$ cat config.mk
export PLATFORM = asap7
export DESIGN_NAME = alu_op_sequencer
export DESIGN_NICKNAME = d
export VERILOG_FILES = /design/src/rtl/alu_seq_pkg.sv /design/src/rtl/alu_ref_model.sv /design/src/rtl/alu_op_sequencer.sv
export SDC_FILE = /design/constraint.sdc
export NUM_CORES = 1
export LEC_CHECK = 0
export ABC_AREA = 1
export BUFFER_PORTS_ARGS = -buffer_cell BUFx2_ASAP7_75t_R
export CAP_MARGIN = 30
export CORE_MARGIN = 1
export CORE_UTILIZATION = 57
export CORNER = TC
export CTS_CLUSTER_DIAMETER = 40
export DETAILED_ROUTE_END_ITERATION = 10
export PLACE_DENSITY = 0.92
export SLEW_MARGIN = 10
export SYNTH_ARGS = -nofsm -noshare
export SYNTH_HDL_FRONTEND = slang
export SYNTH_HIERARCHICAL = 1
export SYNTH_MINIMUM_KEEP_SIZE = 0
export SYNTH_SLANG_ARGS = --single-unit
export TNS_END_PERCENT = 20
$ cat constraint.sdc
# times in ps, capacitances in fF
create_clock -name clk -period 620 [get_ports clk]
set_clock_uncertainty 5 [all_clocks]
set_input_delay 31 -clock clk [delete_from_list [all_inputs] [get_ports clk]]
set_output_delay 31 -clock clk [all_outputs]
set_load 1 [all_outputs]
$ cat src/rtl/alu_seq_pkg.sv
// alu_seq_pkg: shared states, opcodes and default widths for the ALU op sequencer.
// Revision: 1.0
`default_nettype none

package alu_seq_pkg;

  localparam int WIDTH_DEF = 4;
  localparam int SEL_W_DEF = 3;

  localparam logic [SEL_W_DEF-1:0] OP_ADD = 3'd0;
  localparam logic [SEL_W_DEF-1:0] OP_SUB = 3'd1;
  localparam logic [SEL_W_DEF-1:0] OP_AND = 3'd2;
  localparam logic [SEL_W_DEF-1:0] OP_OR  = 3'd3;
  localparam logic [SEL_W_DEF-1:0] OP_XOR = 3'd4;
  localparam logic [SEL_W_DEF-1:0] OP_MUL = 3'd5;

  typedef enum logic [2:0] {
    IDLE    = 3'd0,
    ISSUE   = 3'd1,
    CAPTURE = 3'd2,
    OUTPUT  = 3'd3,
    FINISH  = 3'd4
  } state_t;

endpackage

`default_nettype wire

$ cat src/rtl/alu_ref_model.sv
// alu_ref_model: combinational expected result of the ALU, all ops modulo 2^OUT_W.
// Revision: 1.0
`default_nettype none

module alu_ref_model
  import alu_seq_pkg::*;
#(
  parameter int WIDTH = WIDTH_DEF,
  parameter int SEL_W = SEL_W_DEF,
  parameter int OUT_W = WIDTH + 1
) (
  input  logic [WIDTH-1:0] a,
  input  logic [WIDTH-1:0] b,
  input  logic [SEL_W-1:0] sel,
  output logic [OUT_W-1:0] expected
);

  logic [OUT_W-1:0] a_x;
  logic [OUT_W-1:0] b_x;

  always_comb begin
    a_x      = OUT_W'(a);
    b_x      = OUT_W'(b);
    expected = '0;
    case (sel)
      OP_ADD:  expected = a_x + b_x;
      OP_SUB:  expected = a_x - b_x;
      OP_AND:  expected = a_x & b_x;
      OP_OR:   expected = a_x | b_x;
      OP_XOR:  expected = a_x ^ b_x;
      OP_MUL:  expected = a_x * b_x;
      default: expected = '0;
    endcase
  end

endmodule

`default_nettype wire

$ cat src/rtl/alu_op_sequencer.sv
// alu_op_sequencer: drives one operand pair through opcodes 0..NUM_OPS-1 and streams results.
// Optional result checker enabled by ALU_SEQ_CHECK_EN. Revision: 1.0
`default_nettype none

module alu_op_sequencer
  import alu_seq_pkg::*;
#(
  parameter int WIDTH   = WIDTH_DEF,
  parameter int SEL_W   = SEL_W_DEF,
  parameter int NUM_OPS = 6,
  parameter int OUT_W   = WIDTH + 1
) (
  input  logic             clk,
  input  logic             rst_n,
  input  logic             start,
  input  logic [WIDTH-1:0] op_a,
  input  logic [WIDTH-1:0] op_b,
  output logic             busy,
  output logic             done,
  output logic [WIDTH-1:0] alu_a,
  output logic [WIDTH-1:0] alu_b,
  output logic [SEL_W-1:0] alu_sel,
  input  logic [OUT_W-1:0] alu_out,
  output logic             res_valid,
  input  logic             res_ready,
  output logic [SEL_W-1:0] res_sel,
  output logic [OUT_W-1:0] res_data
`ifdef ALU_SEQ_CHECK_EN
  ,
  output logic             mismatch,
  output logic [7:0]       err_count
`endif
);

  localparam logic [SEL_W-1:0] LAST_OP = SEL_W'(NUM_OPS - 1);

  state_t           state;
  state_t           state_nx;
  logic [SEL_W-1:0] cnt;

  always_ff @(posedge clk or negedge rst_n) begin
    if (!rst_n) state <= IDLE;
    else        state <= state_nx;
  end

  always_comb begin
    state_nx = state;
    busy     = (state != IDLE);
    done     = (state == FINISH);
    case (state)
      IDLE:    if (start) state_nx = ISSUE;
      ISSUE:   state_nx = CAPTURE;
      CAPTURE: state_nx = OUTPUT;
      OUTPUT:  if (res_ready) state_nx = (cnt == LAST_OP) ? FINISH : ISSUE;
      FINISH:  state_nx = IDLE;
      default: state_nx = IDLE;
    endcase
  end

  always_ff @(posedge clk or negedge rst_n) begin
    if (!rst_n) begin
      alu_a     <= '0;
      alu_b     <= '0;
      alu_sel   <= '0;
      cnt       <= '0;
      res_valid <= 1'b0;
      res_sel   <= '0;
      res_data  <= '0;
    end else begin
      case (state)
        IDLE: begin
          if (start) begin
            alu_a <= op_a;
            alu_b <= op_b;
            cnt   <= '0;
          end
        end
        ISSUE: alu_sel <= cnt;
        CAPTURE: begin
          res_data  <= alu_out;
          res_sel   <= alu_sel;
          res_valid <= 1'b1;
        end
        OUTPUT: begin
          // Counter stops at the last op so it never wraps past NUM_OPS-1.
          if (res_ready) begin
            res_valid <= 1'b0;
            if (cnt != LAST_OP) cnt <= cnt + 1'b1;
          end
        end
        default: ;
      endcase
    end
  end

`ifdef ALU_SEQ_CHECK_EN
  logic [OUT_W-1:0] expected;

  alu_ref_model #(
    .WIDTH (WIDTH),
    .SEL_W (SEL_W),
    .OUT_W (OUT_W)
  ) u_ref (
    .a        (alu_a),
    .b        (alu_b),
    .sel      (alu_sel),
    .expected (expected)
  );

  always_ff @(posedge clk or negedge rst_n) begin
    if (!rst_n) begin
      mismatch  <= 1'b0;
      err_count <= '0;
    end else begin
      case (state)
        IDLE: if (start) err_count <= '0;
        CAPTURE: begin
          mismatch <= (alu_out != expected);
          if ((alu_out != expected) && (err_count != 8'hFF)) err_count <= err_count + 8'd1;
        end
        OUTPUT: if (res_ready) mismatch <= 1'b0;
        default: ;
      endcase
    end
  end
`endif

endmodule

`default_nettype wire

After elaboration in Yosys (flattened, before gate mapping)
Cells that the tools add are included.
- add/sub/neg operators: 1
- eq/ne operators: 9
- multiplexer cells: 10
- reductions and logical operators: 8
- operators with widths (operator ; count):
    3-bit 2-to-1 mux ; 6
    3-bit one-hot mux with 4 select lines ; 1
    3-bit by 2-bit equality test with 1-bit output (second input constant) ; 2
    3-bit equality test (second input constant) ; 2
    2-bit != test (second input constant) ; 3
    3-bit one-hot mux with 2 select lines ; 1
    2-bit AND reduction ; 3
    4-bit AND reduction ; 1
    2-bit nonzero test ; 2
    3-bit by 1-bit adder with 3-bit output (second input constant) ; 1
    3-bit by 1-bit equality test with 1-bit output (second input constant) ; 1
    3-bit zero test ; 1
    3-bit != test (second input constant) ; 1
    3-bit nonzero test ; 1
    1-bit one-hot mux with 2 select lines ; 1
    1-bit 2-to-1 mux ; 1
- flip-flop bits (word level): 26
- input port bits: 17
- output and inout port bits: 22
- logic and storage cells: 36

Longest topological paths before layout
Gate-level depths: netlist (run 1).
- depth in word-level cells: 4
- gate-level depth with buffers: 7
- gate-level depth less buffers: 7

Worst setup path before layout (run 1)
No wires, ideal clock.
- path kind: flip-flop to flip-flop
- start point: register state[0]
- end point: register cnt[1]
- setup time: 22.1 ps
- data arrival time: 212.4 ps
- required time: 592.9 ps
- setup slack: 380.5 ps
- stages on the path, launching flop included: 7
- buffers on the path: 1
- period minus slack after synthesis: 239.5 ps
- cell sequence: DFFASRHQNx1 NAND2x2 NOR2x2 BUFx6f AOI21x1 OAI21x1 NAND2x2
- word-level cells in the longest chain between the ends: 3
- elaborated cells on any way between the ends: 8
- classes of those cells: eq/ne (4); mux (1); reduce/logical (3)
- ends and longest elaborated chain (element ; RTL line ; RTL):
    start, declared ; alu_op_sequencer.sv:37 ; state_t state;
    start signal, assigned ; alu_op_sequencer.sv:43 ; else state <= state_nx;
    3-bit by 2-bit equality test with 1-bit output / 3-bit zero test (equally long branches) ; alu_op_sequencer.sv:70 ; case (state)
    2-bit != test (no source line) / 2-bit nonzero test (equally long branches) ; -- ;
    4-bit AND reduction (no source line) ; -- ;
    end signal, assigned ; alu_op_sequencer.sv:88 ; if (cnt != LAST_OP) cnt <= cnt + 1'b1;
    end, declared ; alu_op_sequencer.sv:39 ; logic [SEL_W-1:0] cnt;
Parallel ways exist; a longest one is shown, timed or not.
A chain may end at the register's enable or synchronous reset.

Worst setup path in the final report (run 1)
- start point: register state[0]
- end point: output busy
- word-level cells in the longest chain between the ends: 1
- ends and longest elaborated chain (element ; RTL line ; RTL):
    3-bit nonzero test ; alu_op_sequencer.sv:48 ; busy = (state != IDLE);
    end, declared ; alu_op_sequencer.sv:18 ; output logic busy,
No other way between the ends.

==> summary.md, run 1 <==
| Metric | Value |
|---|---|
| Critical path endpoint category | `primary output` |
| PortBufs | `38` |
| Min Tclk post-route | `292 ps` |
| Final slew viol count | `0` |
| Root Driver | `BUFx2` |
| Final Hold Violating Endpoints | `0` |
| Area Growth Syn to Fin | `27.2%` |
| Worst-margin pin slew | `112 ps` |
| Antenna diodes | `0` |
| Largest net degree at the start of global routing | `27` |
| Setup Viol. Count Final | `0` |
| CP peak stage delay | `91 ps` |
| Per-cell routed wire length | `1.41 um` |
| Max Buffers Root-to-Sink | `2` |
| Clock-pin transition on the worst setup and hold timing paths | `40 ps` |
| M2 WL | `115 um` |
| M4 Wirelength | `38 um` |
| Syn Std Cell Area | `19.8 um^2` |
| Non-filler instance count after layout | `249` |
| Via-to-Cell Ratio | `5.41` |
| Top routing layer used | `M5` |
| Fmax | `3.43 GHz` |
| Max VDD drop | `6.24 mV` |
| CTS Buf Count | `3` |
| Area leader, netlist | `DFFASRHQNx1` |
| Hold slack | `1.66 ps` |
| Fill cells | `164` |
| Status | `complete, no violations` |
| Residual DRC | `0` |
| Gpl congestion | `0.513` |
| Unrepaired setup endpoints after global routing | `false` |
| Die Span X | `7.89 um` |
| Die area | `62.3 um^2` |
| TritonCTS clock tree | `done` |
| Total GRT Usage | `0.0735` |
| Hold Path Class | `input pin to async pin` |
| Fin area | `25.2 um^2` |
| Slowest cell on the critical path | `DFFASRHQNx1` |
| Pleak | `15.7 nW` |
| Worst setup SP type | `flop` |
| Clk Latency, worst-skew pair | `49 ps` |
| CTS H-tree depth | `1` |
| Main synth FF type | `DFFASRHQNx1` |
| Worst r2r src | `state[0]` |
| Routed WL | `351 um` |
| Ports | `39` |
| Gate Count Post-Synth | `138` |
| Top cell type's share of synthesized area | `0.498` |
| Core Area | `33.1 um^2` |
| Drt pass-1 iters | `2` |
| Ys Warns | `32` |
| Worst Setup SP | `state[0]` |
| Nets | `226` |
| Reg2Reg Depth | `5` |
| Clk sinks | `26` |
| WL M3 | `178 um` |
| Placed Cells | `239` |
| Post-synthesis sequential area ratio | `0.498` |
| Crit path max fanout | `11` |
| Die Span Y | `7.89 um` |
| Vias in the first global route | `1353` |
| Placed cell area | `24.5 um^2` |
| Final TNS setup | `0 ps` |
| Gr ovfl total | `0` |
| First-pass GRT wire length | `580 um` |
| Share of cells above drive strength 1 | `0.295` |
| Post-CTS sizing | `0` |
| Post-route ant nets | `0` |
| Worst R2R End | `cnt[1]` |
| Detail Placement HPWL | `282 um` |
| Synth cell types | `19` |
| Post-Syn Area per Cell | `0.143 um^2` |
| Async set or reset register ratio after synthesis | `1.00` |
| WS Path Type | `flop to primary output` |
| Critical path, cell by cell | `NAND2x2 -> NOR2x2 -> INVx2 -> BUFx2` |
| Slew headroom | `0.650` |
| Rows | `21` |
| Fin crit share | `0.470` |
| CP top delay family | `flip-flops` |
| Worst path depth | `4` |
| Post-CTS setup buffer count | `0` |
| DR iter-0 viols | `41` |
| Max Cap Violations | `0` |
| Crit path arrival time | `256 ps` |
| Dominant cells by area after synthesis | `DFFASRHQNx1 50%, AO21x1 9.7%, NOR2x1 6.6%, INVx1 5.7%, AND3x1 5.3%` |
| Pre-CTS WS | `369 ps` |
| Most instantiated cells after synthesis | `26 x DFFASRHQNx1, 26 x INVx1, 22 x AO21x1` |
| CP required | `584 ps` |
| FF-to-FF setup slack | `363 ps` |
| Routed via count | `1348` |
| WP buf/inv | `2` |
| Synthesized flop and latch total | `26` |
| Pwr dens | `8940 mW/mm^2` |
| Starting density of the core | `0.599` |
| CP endpoint | `busy` |
| Worst setup margin | `328 ps` |
-- worst min-delay path by stage --
stage / end / slack, ps / cells past startpoint
floorplan: alu_a[0] / 5 / 0
global placement: res_data[0] / 47 / 1
detailed placement: res_data[0] / 48 / 1
CTS: alu_b[2] / 1 / 3
global route: alu_a[2] / -0.2 / 3
finish: res_data[0] / 2 / 2
-- state kept, by name, indices dropped and copies added (netlist names) --
name and flops:
res_valid 1, res_sel 3, alu_b 4, state 3
cnt 3, alu_sel 3, res_data 5, alu_a 4
-- layout by cell type, fill, tap and decap left out, types with 5 or more instances in the layout --
cell / n
NAND3x1: 5
TIEHIx1: 26
OAI21x1: 5
INVx1: 26
AND3x1: 12
AO21x1: 22
NOR2x1: 15
NAND2x2: 6
DFFASRHQNx1: 26
BUFx2: 48
-- what timing repair did --
item	in CTS	in global routing
hold endpoints to repair	31	1
hold buffers	6	1
endpoints found under the setup margin	0	0
-- cells by family (layout without fill, tap and decap cells) --
logic type / count (synthesis) / in the layout / synth area share
and+or+nand+nor: 48 / 48 / 0.264
buffers and inverters: 33 / 77 / 0.0891
xor gates and xnor gates: 1 / 1 / 0.00810
DFF: 26 / 26 / 0.498
AOI/OAI and AO/OA: 29 / 29 / 0.138
other: 1 / 26 / 0.00221
-- through the flow --
step                      utilization  total power [mW]
after floorplan                     -             0.184
after global placement          0.739             0.204
after detailed placement        0.739             0.208
after CTS                       0.759             0.226
after global routing            0.761             0.234
final                           0.761             0.225
-- where the power goes --
group          switching (mW)  internal, mW  total, mW
combinational          0.0708        0.0502      0.121
sequential             0.0145        0.0710     0.0855
clock                  0.0135       0.00509     0.0186
-- area by class of cell --
cell class,count,area (um^2),share of cell area
multi-input combinational,78,8.14,0.323
tap,42,1.22,0.0486
timing repair buffer,45,3.28,0.130
clock buffer,3,0.219,0.00869
sequential,26,9.86,0.391
inverter,29,1.33,0.0527
tie,26,1.14,0.0452
-- worst register-to-register path: cells and delay by family, from the launching register on --
family,cells,stage delay [ps]
DFF,1,91
and+or+nand+nor,3,90
AOI/OAI and AO/OA,2,55
-- metal layers --
| layer | vias to the layer above | track usage |
|---|---|---|
| M7 | - | 0 |
| M6 | 0 | 0 |
| M5 | 0 | 0.0252 |
| M4 | 23 | 0.0278 |
| M3 | 83 | 0.155 |
| M2 | 701 | 0.152 |
| M1 | 541 | - |
(Power assumes the default switching activity.)
==> run 2, diff against run 1 <==
CORE_UTILIZATION = 53   (was 57)
PLACE_DENSITY = 0.87   (was 0.92)
clock period = 290 ps   (was 620 ps; I/O delays follow)
==> run 2 against run 1 <==
  * The flow now finishes with violations (negative hold slack)
  * Total power rose by 120%
  * Count of clock-buffer cells in the layout unchanged
  * Cell area increased by 4.3%
  * Critical path depth unchanged
  * Clock power grew 110%
  * Utilization is 3.1 points lower
  * Combinational power increased by 120%
  * Global-route usage down 0.12 points
  * Cell count rose by 6.4%
  * Via count up 5.6%
  * Die area rose by 5.6%
  * Sequential power is 110% higher
  * Largest power group unchanged
==> summary.md, run 2 (synthesis results as in run 1) <==
| Metric | Value |
|---|---|
| Core Area | `35.9 um^2 (was 33.1 um^2)` |
| Final TNS setup | `0 ps (unchanged)` |
| Fmax | `3.64 GHz` |
| Min Tclk post-route | `275 ps` |
| Crit path arrival time | `256 ps (about the same)` |
| Slew headroom | `0.658 (was 0.650)` |
| Crit path max fanout | `11 (unchanged)` |
| Most frequent cells in the layout | `62 x BUFx2, 26 x INVx1, 26 x DFFASRHQNx1, 26 x TIEHIx1, 22 x AO21x1 (was 48 x BUFx2, 26 x INVx1, 26 x DFFASRHQNx1, 26 x TIEHIx1, 22 x AO21x1)` |
| Worst-margin pin slew | `109 ps (was 112 ps)` |
| Largest net degree at the start of global routing | `27 (unchanged)` |
| Die area | `65.8 um^2 (was 62.3 um^2)` |
| Worst r2r src | `state[0] (unchanged)` |
| Final Hold Violating Endpoints | `1 (was 0)` |
| Worst Setup SP | `state[0] (unchanged)` |
| Routed WL | `366 um (was 351 um)` |
| Post-CTS sizing | `0 (unchanged)` |
| Gpl congestion | `0.487 (was 0.513)` |
| Die Span Y | `8.11 um (was 7.89 um)` |
| CTS Buf Count | `3 (unchanged)` |
| Tot Pwr | `0.485 mW (was 0.225 mW)` |
| Reg area | `9.86 um^2 (unchanged)` |
| Hold Path Class | `input pin to async pin (unchanged)` |
| Final slew viol count | `0 (unchanged)` |
| WS Path Type | `flop to primary output (unchanged)` |
| Unrepaired setup endpoints after global routing | `false (unchanged)` |
| Starting density of the core | `0.551 (was 0.599)` |
| Failing checks | `negative hold slack` |
| Share of cells above drive strength 1 | `0.339 (was 0.295)` |
| Status | `complete, but fails checks (was complete, no violations)` |
| Antenna diodes | `0 (unchanged)` |
| Area Growth Syn to Fin | `32.6% (was 27.2%)` |
| TritonCTS clock tree | `done (unchanged)` |
| Residual DRC | `0 (unchanged)` |
| Hold slack | `-0.822 ps (was 1.66 ps)` |
| Largest regs | `res_data x5, alu_a x4, alu_b x4 (unchanged)` |
| CTS H-tree depth | `1 (unchanged)` |
| M2 WL | `121 um (was 115 um)` |
| Fin crit share | `0.949` |
| Most common cell after layout, fill and taps aside | `BUFx2 (unchanged)` |
| Max Cap Violations | `0 (unchanged)` |
| Clk sinks | `26 (unchanged)` |
| Pwr dens | `18500 mW/mm^2 (was 8940 mW/mm^2)` |
| Nets | `240 (was 226)` |
| Pleak | `16.7 nW (was 15.7 nW)` |
| Setup Viol. Count Final | `0 (unchanged)` |
| Root Driver | `BUFx2 (unchanged)` |
| WL M3 | `182 um (was 178 um)` |
| Via-to-Cell Ratio | `5.37 (was 5.41)` |
| Total GRT Usage | `0.0723 (was 0.0735)` |
| Post-CTS setup buffer count | `0 (unchanged)` |
| Drt pass-1 iters | `2 (unchanged)` |
| Detail Placement HPWL | `273 um (was 282 um)` |
| CP required | `271 ps (was 584 ps)` |
| Worst setup SP type | `flop (unchanged)` |
| Reg2Reg Depth | `5 (unchanged)` |
| Hold_buf cts | `21 (was 6)` |
| Multi-input gate area | `8.14 um^2 (unchanged)` |
| Per-cell routed wire length | `1.38 um (was 1.41 um)` |
| PortBufs | `38 (unchanged)` |
| Routed via count | `1423 (was 1348)` |
| Max VDD drop | `6.05 mV (was 6.24 mV)` |
| Fill cells | `180 (was 164)` |
| Clock-pin transition on the worst setup and hold timing paths | `40 ps (about the same)` |
| M4 Wirelength | `34 um (was 38 um)` |
| DR iter-0 viols | `46 (was 41)` |
| Critical path endpoint category | `primary output (unchanged)` |
| Rows | `22 (was 21)` |
| Largest register FFs | `5 (unchanged)` |
| Vias in the first global route | `1425 (was 1353)` |
| Largest Register | `res_data (unchanged)` |
| Gr ovfl total | `0 (unchanged)` |
| Ports | `39 (unchanged)` |
| Die Span X | `8.11 um (was 7.89 um)` |
| Post-route ant nets | `0 (unchanged)` |
| Clk Latency, worst-skew pair | `49 ps (about the same)` |
| Max Buffers Root-to-Sink | `2 (unchanged)` |
| First-pass GRT wire length | `621 um (was 580 um)` |
run 2: worst paths after layout:
kind / slack (ps) / to
min in group clk: 1 / res_valid
hold / removal: -0.8 / alu_a[2]
max in group asynchronous: 252 / cnt[2]
setup / recovery: 15 / busy
hold reg to reg: 63 / res_valid
setup reg to reg: 33 / cnt[2]
run 2: report_power, final:
group | leakage (nW) | switching [mW] | total, mW | internal (mW)
Clock | 0.205 | 0.0289 | 0.0398 | 0.0109
Combinational | 12.3 | 0.153 | 0.263 | 0.110
Sequential | 4.19 | 0.0311 | 0.183 | 0.152
Total | 16.7 | 0.213 | 0.485 | 0.272
run 2: critical path, stage by stage (launching register included):
cell and delay [ps]:
DFFASRHQNx1 92, NAND2x2 38, NOR2x2 36, INVx2 18, BUFx2 22
run 2: metal layers:
metal  up-vias  share of wire  track usage
M1         569              -            -
M2         736           0.33        0.143
M3          91           0.50        0.154
M4          27          0.093       0.0212
M5           0          0.074       0.0360
M6           0              0            0
M7           -              0            0
run 2: final cells by class:
type | count | area share
clock buffer | 3 | 0.00833
inverter | 29 | 0.0505
multi-input combinational | 78 | 0.310
sequential | 26 | 0.375
tap | 44 | 0.0489
tie | 26 | 0.0433
timing repair buffer | 59 | 0.164
run 2: stage by stage:
step / hold WS (ps) / setup slack [ps] / utilization / cells / area [um^2]
finish: -0.822 / 14.9 / 0.731 / 265 / 26.3
detailed placement: 31.0 / 37.6 / 0.682 / 241 / 24.5
global route: 1.35 / 6.31 / 0.731 / 265 / 26.3
floorplan: -11.7 / 50.5 / - / 163 / 20.9
CTS: 0.526 / 12.8 / 0.731 / 265 / 26.3
global placement: 30.4 / 44.5 / 0.682 / 241 / 24.5
